File: config.mk
export PLATFORM = ihp-sg13g2
export DESIGN_NAME = demux_buf
export DESIGN_NICKNAME = d
export VERILOG_FILES = /design/src/rtl/demux_buf.sv
export SDC_FILE = /design/constraint.sdc
export NUM_CORES = 1
export LEC_CHECK = 0
export BUFFER_PORTS_ARGS = -buffer_cell sg13g2_buf_4
export CORE_MARGIN = 25
export CORE_UTILIZATION = 25
export DETAILED_ROUTE_END_ITERATION = 12
export HOLD_SLACK_MARGIN = 0.12
export PLACE_DENSITY_LB_ADDON = 0.08
export SYNTH_ARGS = -nofsm -noshare
export SYNTH_HDL_FRONTEND = slang
export SYNTH_SLANG_ARGS = --single-unit
File: constraint.sdc
create_clock -name clk -period 2.98 [get_ports clk]
set_input_delay 0.149 -clock clk [delete_from_list [all_inputs] [get_ports clk]]
set_output_delay 0.149 -clock clk [all_outputs]
set_load 0.03 [all_outputs]
File: src/rtl/demux_buf.sv
// demux_buf: routes a 2-bit input to one of 31 single-entry lane registers with valid/ack handshake;
// sel=31 is illegal and is dropped, raising a sticky err and a saturating drop_cnt.
module demux_buf #(
   parameter int CNT_W = 8
) (
   input  logic             clk,
   input  logic             rst,
   input  logic [4:0]       sel,
   input  logic [1:0]       inp,
   input  logic             inp_valid,
   output logic             inp_ready,
   output logic [1:0]       out0,
   output logic [1:0]       out1,
   output logic [1:0]       out2,
   output logic [1:0]       out3,
   output logic [1:0]       out4,
   output logic [1:0]       out5,
   output logic [1:0]       out6,
   output logic [1:0]       out7,
   output logic [1:0]       out8,
   output logic [1:0]       out9,
   output logic [1:0]       out10,
   output logic [1:0]       out11,
   output logic [1:0]       out12,
   output logic [1:0]       out13,
   output logic [1:0]       out14,
   output logic [1:0]       out15,
   output logic [1:0]       out16,
   output logic [1:0]       out17,
   output logic [1:0]       out18,
   output logic [1:0]       out19,
   output logic [1:0]       out20,
   output logic [1:0]       out21,
   output logic [1:0]       out22,
   output logic [1:0]       out23,
   output logic [1:0]       out24,
   output logic [1:0]       out25,
   output logic [1:0]       out26,
   output logic [1:0]       out27,
   output logic [1:0]       out28,
   output logic [1:0]       out29,
   output logic [1:0]       out30,
   output logic [30:0]      out_valid,
   input  logic [30:0]      out_ack,
   input  logic             err_clr,
   output logic             err,
   output logic [CNT_W-1:0] drop_cnt
);
   typedef enum logic {EMPTY, FULL} lane_st_t;
   logic             w_illegal;
   logic             w_xfer;
   logic [31:0]      w_vpad;
   logic [31:0]      w_apad;
   logic [30:0]      w_valid;
   logic [1:0]       w_data [31];
   logic             r_err;
   logic [CNT_W-1:0] r_drop;
   // padding to 32 bits lets sel=31 index safely; that lane reads as empty
   assign w_illegal = (sel == 5'd31);
   assign w_vpad    = {1'b0, w_valid};
   assign w_apad    = {1'b0, out_ack};
   assign inp_ready = w_illegal | ~w_vpad[sel] | w_apad[sel];
   assign w_xfer    = inp_valid & inp_ready;
   for (genvar g = 0; g < 31; g++) begin : g_lane
      lane_st_t   r_st;
      lane_st_t   w_nxt;
      logic [1:0] r_data;
      logic       w_load;
      assign w_load = w_xfer & (sel == 5'(g));
      always_comb begin
         w_nxt = r_st;
         if (w_load) w_nxt = FULL;
         else if (r_st == FULL && out_ack[g]) w_nxt = EMPTY;
      end
      always_ff @(posedge clk or posedge rst) begin
         if (rst) begin
            r_st   <= EMPTY;
            r_data <= '0;
         end else begin
            r_st <= w_nxt;
            if (w_load) r_data <= inp;
         end
      end
      assign w_valid[g] = (r_st == FULL);
      assign w_data[g]  = r_data;
   end
   // a new illegal transfer wins over a simultaneous clear
   always_ff @(posedge clk or posedge rst) begin
      if (rst) begin
         r_err  <= 1'b0;
         r_drop <= '0;
      end else begin
         if (w_xfer && w_illegal) r_err <= 1'b1;
         else if (err_clr) r_err <= 1'b0;
         if (w_xfer && w_illegal && r_drop != '1) r_drop <= r_drop + CNT_W'(1);
      end
   end
   assign err       = r_err;
   assign drop_cnt  = r_drop;
   assign out_valid = w_valid;
   assign out0  = w_data[0];
   assign out1  = w_data[1];
   assign out2  = w_data[2];
   assign out3  = w_data[3];
   assign out4  = w_data[4];
   assign out5  = w_data[5];
   assign out6  = w_data[6];
   assign out7  = w_data[7];
   assign out8  = w_data[8];
   assign out9  = w_data[9];
   assign out10 = w_data[10];
   assign out11 = w_data[11];
   assign out12 = w_data[12];
   assign out13 = w_data[13];
   assign out14 = w_data[14];
   assign out15 = w_data[15];
   assign out16 = w_data[16];
   assign out17 = w_data[17];
   assign out18 = w_data[18];
   assign out19 = w_data[19];
   assign out20 = w_data[20];
   assign out21 = w_data[21];
   assign out22 = w_data[22];
   assign out23 = w_data[23];
   assign out24 = w_data[24];
   assign out25 = w_data[25];
   assign out26 = w_data[26];
   assign out27 = w_data[27];
   assign out28 = w_data[28];
   assign out29 = w_data[29];
   assign out30 = w_data[30];
endmodule
-- Yosys cells after proc, flatten, opt, wreduce, memory -nomap -nowiden
Cells that the tools add are included.
- register bits after elaboration: 102
- word-level logic and storage cells: 267
- $add $sub $neg: 1
- magnitude comparators: 1
- equality and inequality tests: 32
- multiplexer cells: 68
- bitwise gates (word level): 35
- reduce and logical (&&, ||, !) cells: 66
- operator list (operator ; count):
    equality test 5 bit, second input constant ; 16
    two-way mux 1 bit ; 66
    nonzero test 2 bit ; 32
    equality test 5 x 4 -> 1 bit, second input constant ; 8
    logical AND 1 bit ; 33
    AND 1 bit ; 32
    equality test 5 x 3 -> 1 bit, second input constant ; 4
    binary-select mux 1 bit (select 5 bit) ; 2
    equality test 5 x 2 -> 1 bit, second input constant ; 2
    adder 8 x 1 -> 8 bit, second input constant ; 1
    != test 8 bit, second input constant ; 1
    < comparator 5 x 6 -> 1 bit, second input constant ; 1
    equality test 5 x 1 -> 1 bit, second input constant ; 1
    logical NOT 5 bit ; 1
    bitwise OR 1 bit ; 2
    inverter 1 bit ; 1

-- Longest topological paths before layout
Gate-level depths: netlist of run 1.
- word-level depth: 8
- mapped depth: 10
- gate-level depth less buffers: 6

-- Worst setup path before layout of run 1
OpenSTA, ideal clock, no wires.
- path kind: input to register
- from: input sel[1]
- to: register g_lane[7].r_data[0] (netlist: out7[0])
- setup time: 0.122 ns
- arrival time: 1.198 ns
- required time: 2.858 ns
- slack: 1.660 ns
- stages on the path: 9
- cells stage by stage: buf_16 buf_16 mux4_1 a22oi_1 a21o_2 nand4_1 buf_4 nor2_1 mux2_1
- word-level cells in the longest chain between the ends: 7
- RTL lines (element ; line ; text):
    start, declared ; 8 ; input logic [4:0] sel,
    binary-select mux 1 bit (select 5 bit) ; 62 ; assign inp_ready = w_illegal | ~w_vpad[sel] | w_apad[sel];
    two-way mux 1 bit (not written as such) ; 62 ;
    inverter 1 bit ; 62 ;
    bitwise OR 1 bit (2 in series) ; 62 ;
    AND 1 bit ; 63 ; assign w_xfer = inp_valid & inp_ready;
    AND 1 bit * ; 69 ; assign w_load = w_xfer & (sel == 5'(g));
    end signal, assigned ; 81 ; if (w_load) r_data <= inp;
    end, declared ; 67 ; logic [1:0] r_data;
Every way passes the cells marked *; elsewhere a longest branch is shown, timed or not. The select of a mux whose other input is x is not followed.
A chain may end at the register's enable or synchronous reset.

-- Final worst setup path of run 1
- from: input sel[1]
- to: output inp_ready
- word-level cells in the longest chain between the ends: 5
- RTL lines (element ; line ; text):
    binary-select mux 1 bit (select 5 bit) ; 62 ;
    two-way mux 1 bit (not written as such) ; 62 ;
    inverter 1 bit ; 62 ;
    bitwise OR 1 bit ; 62 ;
    bitwise OR 1 bit * ; 62 ;
    end, declared ; 11 ; output logic inp_ready,
Marks and branches as above.

==> results of run 1 <==
## timing repair
item | CTS | global route
endpoints found under the setup margin | 0 | 0
endpoints found under the hold margin | 41 | 0
hold buffers | 35 | 0
## layer usage
layer   up-vias  routed length, um  GRT usage (%)
Metal1     1836                  -              -
Metal2     1619              12000           13.3
Metal3       42              11500           9.97
Metal4        4                224         0.0866
Metal5        -                  5              0
## area by class of cell
cell class	count	share of cell area [%]
clock buffer	17	6.29
clock inverter	10	0.457
inverter	21	0.959
multi-input combinational	221	25.6
sequential	102	41.9
timing repair buffer	219	24.8
## worst paths after layout
| check | end | start | slack [ps] |
|---|---|---|---|
| max reg2reg | out2[0] | g_lane[5].r_st | 1270 |
| min in group asynchronous | out0[0] | rst | 220 |
| min | g_lane[3].r_st | sel[1] | 180 |
| max | inp_ready | sel[1] | 1070 |
| min reg2reg | drop_cnt[3] | drop_cnt[3] | 300 |
| max in group asynchronous | g_lane[16].r_st | rst | 1950 |
## layout by cell type, fill, tap and decap left out
| master | count |
|---|---|
| buf_4 | 144 |
| dfrbpq_1 | 102 |
| mux2_1 | 66 |
| buf_1 | 40 |
| o21ai_1 | 35 |
| dlygate4sd3_1 | 35 |
| inv_1 | 31 |
| nor2_1 | 24 |
| nand2b_1 | 18 |
| nand3_1 | 16 |
| buf_16 | 16 |
| mux4_1 | 15 |
| nor2b_1 | 9 |
| nand2_1 | 7 |
| nand4_1 | 7 |
| a22oi_1 | 4 |
| a21oi_1 | 3 |
| or2_1 | 3 |
| nor3_1 | 3 |
| xnor2_1 | 3 |
| and2_1 | 2 |
| a221oi_1 | 1 |
| a21o_2 | 1 |
| nand2_2 | 1 |
| xor2_1 | 1 |
| and4_1 | 1 |
| a21o_1 | 1 |
| buf_8 | 1 |
## cells in the mapped netlist (all sizes together), types with 4 or more instances
library cell / number / area [um2]
dfrbpq: 102 / 5000
mux2: 66 / 1200
buf: 53 / 528
o21ai: 35 / 318
nor2: 24 / 174
inv: 21 / 114
nand2b: 18 / 163
nand3: 16 / 145
mux4: 15 / 572
nor2b: 9 / 81.6
nand2: 8 / 61.7
nand4: 7 / 76.2
a22oi: 4 / 43.4
## logic make-up after synthesis
group | count (synthesis) | share of synthesized area [%]
flops | 102 | 57.5
xor+xnor | 4 | 0.668
simple gates | 91 | 9.09
buf+inv | 74 | 7.40
mux | 81 | 20.4
compound gates | 45 | 4.95
## critical path, delay by kind of cell
kind                   cells  cell delay, ps
AO/OA/AOI/OAI              1              90
buffers and inverters      5             840
multiplexers               1             310
AND/OR/NAND/NOR            2             350
## where the power goes
part / internal (uW) / switching [uW]
Sequential: 2100 / 84.1
Combinational: 340 / 330
Clock: 814 / 411
## per-stage QoR
| stage | power (uW) | cells | hold slack [ps] | worst slack, ps | utilization [%] |
|---|---|---|---|---|---|
| 2_1_floorplan | 2520 | 397 | 223 | 868 | - |
| 3_3_place_gp | 2860 | 528 | 288 | 931 | 31.3 |
| 3_5_place_dp | 2860 | 528 | 286 | 875 | 31.3 |
| 4_1_cts | 4130 | 590 | 195 | 1050 | 35.3 |
| 5_1_grt | 4230 | 590 | 199 | 915 | 35.3 |
| 6_report | 4080 | 590 | 184 | 1070 | 35.3 |
==> results.cfg, run 1 <==
[floorplan]
rows = 48
die_area_um2 = 55900
die_h_um = 236
io_pins = 145
core-area_um2 = 33700
initial_core_util_pct = 25.8
n_tap_cell = 0
dieWidth_um = 236

[final_layout]
drive_above_1_share_pct = 27.6
multi_input_area_um2 = 3050
fill_cells = 2086
area_growth_pct = 37.2
ff_latch_area_um2 = 5000
finalNetCount = 624
regMostFlops = g_lane.r_st
largest_register_ffs = 31
insertedDiodeCount = 0
stdcell_area_um2 = 11900

[clocking]
path_clk_slew_ps = 30
numCtsBuffers = 17
cts_tree = done
worstSkewPairLatency_ps = 300
cts_resized = 0
postCtsSetupBuffers = 0
root_buffer = buf_8
cts.sinks = 102
clockBufferDepth = 2
h-tree-depth = 4

[yosys]
syn_inst = 397
ys.flop_type = dfrbpq_1
yosys_register_bits = 102
synth_nets = 439
synth.distinct_cells = 28
syn_avg_cell_area_um2 = 21.9
yosys_warnings = 1
synth.cell_area_um2 = 8690
synth_seq_area_share_pct = 57.5

[sta]
hold_violations = 0
relSlewSlack_pct = 77.5
drv_fanout = 1
finalClockSkew_ps = 10.2
setup-violations-final = 0
fmax_mhz = 525
tightest_slew_ps = 564
rsz0062_at_grt = no
slew_viol_final = 0
timing.setup.tns_ps = 0
min_period_ps = 1910
fin_crit_sh_pct = 63.9

[global_route]
grt_max_degree = 17
grt_pass1_vias = 3889
grt_pass1_wl_um = 33600
overflow = 0
grt_usage_pct = 5.77
antenna_found_initial = 0

[placement]
place_area_um2 = 10500
hpwlAfterDp_um = 19400
place_congestion = 0.553
numPortBuffers = 144

[worst_setup_path]
slowest_stage = mux4_1
cp_max_fo = 8
crit_path_end_kind = output port
cp.arrival_ps = 1760
crit_path_frequent_cell = buf_1
crit_type = input pin to output port
cp-start-kind = input pin
reg2reg_depth = 6
cp_cell_sequence = buf_4, buf_1, buf_1, mux4_1, a22oi_1, nand4_1, buf_1, and2_1, buf_4
worstPathRequired_ps = 2830
critPathMaxStageDelay_ps = 310

[hold_path]
hold_path_depth = 3
hold_class = input pin to flip-flop

[status]
violations = max-fanout violations
outcome = finished, violations left

[routing]
drcViolationCount = 0
viasPerCell = 5.93
drt_pass1_iterations = 4
ant_nets = 0
wirelength_um = 23800
wire_per_inst_um = 40.3
vias = 3501
drtIter0Drc = 183

[power]
p_per_area_nw_per_um2 = 342
ir_drop_mv = 4.80
power.leakage_uw = 1.46

[flow_run]
max_cap_viol_count = 0
Power figures use the tool's default switching activity.
==> inputs of run 2 (changes only) <==
==> constraint.sdc (replaced) <==
create_clock -name clk -period 1.7 [get_ports clk]
set_input_delay 0.085 -clock clk [delete_from_list [all_inputs] [get_ports clk]]
set_output_delay 0.085 -clock clk [all_outputs]
set_load 0.03 [all_outputs]
==> run 2 against run 1 <==
Compared with the run above: clock-buffer cell count unchanged; first-iteration DRC count down 50%; clock skew down 6.3 ps; the flow still finishes with violations (max-fanout violations); register-to-register slack worse by 1000 ps; routed wire length down 0.28%.
==> results.cfg, run 2 (synthesis results as in run 1) <==
[status]
outcome = finished, violations left
violations = max-fanout violations

[placement]
place_congestion = 0.553
preCtsSetupSlack_ps = 80.0
hpwlAfterDp_um = 19500
numPortBuffers = 144

[routing]
ant_nets = 0
wire_per_inst_um = 39.1
viasPerCell = 5.79
wirelength_um = 23700
vias = 3508
drt_pass1_iterations = 4
drcViolationCount = 0
drtIter0Drc = 92

[worst_setup_path]
cp-start-kind = input pin
crit_type = input pin to flip-flop
worstPathRequired_ps = 1880
crit_path_end_kind = flip-flop
cp_max_fo = 5
cp.arrival_ps = 1670

[sta]
tightest_slew_ps = 277
timing.setup.tns_ps = 0
rsz0062_at_grt = no
drv_fanout = 1
layout_setup_ws_ps = 208
slew_viol_final = 0
setup-violations-final = 0
finalClockSkew_ps = 3.94
fmax_mhz = 670
hold_violations = 0
relSlewSlack_pct = 89.0
fin_crit_sh_pct = 87.8
min_period_ps = 1490

[floorplan]
n_tap_cell = 0
rows = 48
die_h_um = 236
die_area_um2 = 55900
dieWidth_um = 236
initial_core_util_pct = 25.8
core-area_um2 = 33700
io_pins = 145

[final_layout]
regMostFlops = g_lane.r_st
area_growth_pct = 39.2
mostFrequentLayoutCells = buf_4, dfrbpq_1, mux2_1
finalNetCount = 640
fill_cells = 2122
drive_above_1_share_pct = 28.9
utilization_pct = 35.9
layout_commonest_cell = buf_4
insertedDiodeCount = 0
largest_register_ffs = 31

[power]
pwr-share-comb_pct = 16.6
power_switching_uw = 1470
clock_power_share_pct = 30.2
power.leakage_uw = 1.45
p_int_uw = 5710
ir_drop_mv = 12.5
sw_frac_of_total_pct = 20.4
p_per_area_nw_per_um2 = 593
p_seq_share_pct = 53.2

[global_route]
grt_usage_pct = 5.78
grtUsagemetal4_pct = 0
grt_max_degree = 17
gr-usage-metal3_pct = 10.2
use_metal2_pct = 13.1
grt_pass1_vias = 4058
top_usage_layer = Metal2
overflow = 0
grt_pass1_wl_um = 33800
antenna_found_initial = 0

[clocking]
cts_resized = 0
numCtsBuffers = 17
root_buffer = buf_8
cts.sinks = 102
path_clk_slew_ps = 30
clockBufferDepth = 2
cts_tree = done
h-tree-depth = 4
postCtsSetupBuffers = 0
worstSkewPairLatency_ps = 300

[flow_run]
max_cap_viol_count = 0

[hold_path]
hold_class = input pin to flip-flop
## run 2: metal layers
| layer | part of all wire, % | wire (um) |
|---|---|---|
| Metal5 | 0 | 0 |
| Metal2 | 51 | 12000 |
| Metal4 | 0.28 | 67 |
| Metal3 | 49 | 11600 |
## run 2: per-stage QoR
stage               power, uW  hold slack (ps)  cells  cell area, um2
finish                   7180              137    606           12100
global route             7410              151    606           12100
CTS                      7260              127    606           12100
detailed placement       5020              240    543           10700
global placement         5020              241    543           10700
floorplan                4410              159    397            8690
## run 2: layout make-up
cell class / instances / area [um2] / share of cell area (%)
clock buffer: 17 / 749 / 6.20
clock inverter: 10 / 54.4 / 0.450
inverter: 21 / 116 / 0.960
multi-input combinational: 221 / 3050 / 25.2
sequential: 102 / 5000 / 41.3
timing repair buffer: 235 / 3130 / 25.9
## run 2: final timing paths
kind | startpoint | end | slack, ps | cells after the start
worst min register to register | drop_cnt[3] | drop_cnt[3] | 300 | 1
worst max-delay path | out_ack[2] | out11[0] | 210 | 9
worst min-delay path | sel[1] | g_lane[3].r_st | 140 | 4
max in group asynchronous | rst | out0[1] | 760 | 5
min in group asynchronous | rst | out10[1] | 430 | 3
worst max register to register | g_lane[7].r_st | out11[0] | 230 | 7
## run 2: critical path: stages
cell and delay [ps]:
dlygate4sd3_1 370, buf_4 100, mux4_1 180, mux4_1 170
a21o_2 100, nand4_1 140, buf_1 140, nor2_1 180
mux2_1 210
## run 2: what timing repair did
action | CTS | global route
hold buffers | 36 | 0
setup endpoints to repair | 0 | 0
hold endpoints to repair | 45 | 0
## run 2: power by group through the flow
stage	sequential, uW	combinational (uW)	clock (uW)
6_report	3820	1190	2170
3_5_place_dp	3850	1170	0
5_1_grt	3850	1270	2290
2_1_floorplan	4090	327	0
3_3_place_gp	3860	1160	0
4_1_cts	3830	1220	2210
==> inputs of run 3 (changes only) <==
--- a/config.mk
+++ b/config.mk
@@ -10,7 +10,6 @@
 export CORE_UTILIZATION = 25
 export DETAILED_ROUTE_END_ITERATION = 12
 export HOLD_SLACK_MARGIN = 0.12
-export PLACE_DENSITY_LB_ADDON = 0.08
 export SYNTH_ARGS = -nofsm -noshare
 export SYNTH_HDL_FRONTEND = slang
 export SYNTH_SLANG_ARGS = --single-unit
==> run 3 against run 2 <==
Compared with the run above: the run still ends with max-fanout violations unresolved; non-clock buffer count fell by 2; global-route usage about the same; maximum frequency fell by 3.7%; final cell count decreased by 0.33%; routed wire length increased by 1.3%; clock-buffer cell count unchanged; via count is 3.9% higher; utilization shrank 0.059 points; critical path type unchanged; highest routed layer is now Metal5.
==> results.cfg, run 3 (synthesis results as in run 1) <==
[sta]
rsz0062_at_grt = no
hold-worst-slack_ps = 167
finalClockSkew_ps = 6.83
fin_crit_sh_pct = 91.1
setup-violations-final = 0
layout_setup_ws_ps = 151
hold_violations = 0
min_period_ps = 1550
drv_fanout = 1
relSlewSlack_pct = 87.1
timing.setup.tns_ps = 0
fmax_mhz = 646
slew_viol_final = 0
tightest_slew_ps = 325

[placement]
place_congestion = 0.576
hpwlAfterDp_um = 19500
numPortBuffers = 144
preCtsSetupSlack_ps = -82.0
place_area_um2 = 10700

[floorplan]
n_tap_cell = 0
die_h_um = 236
io_pins = 145
dieWidth_um = 236
die_area_um2 = 55900
initial_core_util_pct = 25.8
rows = 48
core-area_um2 = 33700

[worst_setup_path]
reg2reg_depth = 6
worstSetupStartpoint = out_ack[1]
worstPathRequired_ps = 1880
r2r_end = out12[0]
cp_max_fo = 6
cp.arrival_ps = 1730
timing.rr.start = g_lane[11].r_st
crit_type = input pin to flip-flop
regToRegSetupSlack_ps = 180
crit_path_end_kind = flip-flop
cp-start-kind = input pin

[clocking]
cts.sinks = 102
h-tree-depth = 4
worstSkewPairLatency_ps = 300
numCtsBuffers = 17
cts_tree = done
clockBufferDepth = 2
cts_resized = 0
root_buffer = buf_8
path_clk_slew_ps = 30

[final_layout]
layout_commonest_cell = buf_4
insertedDiodeCount = 0
regMostFlops = g_lane.r_st
drive_above_1_share_pct = 28.5
area_growth_pct = 39.0
mostFrequentLayoutCells = buf_4, dfrbpq_1, mux2_1
finalNetCount = 638
fill_cells = 2064
largest_register_ffs = 31
stdcell_area_um2 = 12100

[routing]
wirelength_um = 24000
drt_pass1_iterations = 4
drcViolationCount = 0
wire_per_inst_um = 39.8
viasPerCell = 6.04
ant_nets = 0
drtIter0Drc = 182
vias = 3646

[global_route]
grt_pass1_wl_um = 34300
overflow = 0
antenna_found_initial = 0
grt_usage_pct = 5.77
grt_pass1_vias = 4020
grt_max_degree = 17

[hold_path]
hold_path_depth = 4
hp-start = inp_valid
hold_path_end = err
hold_class = input pin to flip-flop

[status]
outcome = finished, violations left
violations = max-fanout violations

[power]
ir_drop_mv = 5.29
p_per_area_nw_per_um2 = 596
power.leakage_uw = 1.46

[flow_run]
max_cap_viol_count = 0
==> run 3: cell types whose count changed in the layout (fill, tap and decap cells not counted), sizes merged <==
cell | previous run | this run
buf | 216 | 215
dlygate4sd3 | 36 | 35
==> run 3: how the worst max path moves through the flow <==
stage / to / slack, ps / depth (start not counted)
3_3_place_gp: out25[1] / -40 / 9
5_1_grt: inp_ready / 10 / 9
4_1_cts: out13[0] / 80 / 6
3_5_place_dp: out25[0] / -80 / 9
2_1_floorplan: out7[0] / 440 / 9
6_report: out12[0] / 150 / 8
==> run 3: timing repair <==
item,4_1_cts,5_1_grt
setup endpoints to repair,0,14
setup buffers,0,4
hold buffers,35,0
hold endpoints to repair,40,0
==> run 3: cell type report <==
type                            count  area (um2)  area share [%]
Clock buffer                       17         749            6.21
Clock inverter                     10        54.4           0.451
Inverter                           21         116           0.962
Multi-Input combinational cell    221        3050            25.2
Sequential cell                   102        5000            41.4
Timing Repair Buffer              233        3110            25.7
==> run 3: report_power, final <==
group	total, uW	internal [uW]	switching, uW
Clock	2170	1430	744
Sequential	3830	3670	152
Combinational	1200	605	596
Total	7200	5710	1490
==> run 3: metal layers <==
| layer | vias to the layer above | routed length [um] | track usage, % |
|---|---|---|---|
| Metal5 | - | 22 | 0 |
| Metal4 | 4 | 423 | 0.0866 |
| Metal3 | 60 | 11100 | 9.60 |
| Metal2 | 1727 | 12400 | 13.8 |
| Metal1 | 1855 | - | - |
==> run 3: worst max-delay path: stages <==
cell and delay, ps:
dlygate4sd3_1 380, buf_4 110, mux4_1 150, mux4_1 160, a21o_2 100, nand3_1 290, nor2_1 250, mux2_1 210
==> run 3: per-stage QoR <==
step / power [uW] / util (%) / cells
final: 7200 / 35.8 / 604
after global routing: 7430 / 35.8 / 604
after CTS: 7250 / 35.7 / 600
after detailed placement: 5020 / 31.6 / 538
after global placement: 5000 / 31.6 / 538
after floorplan: 4410 / - / 397
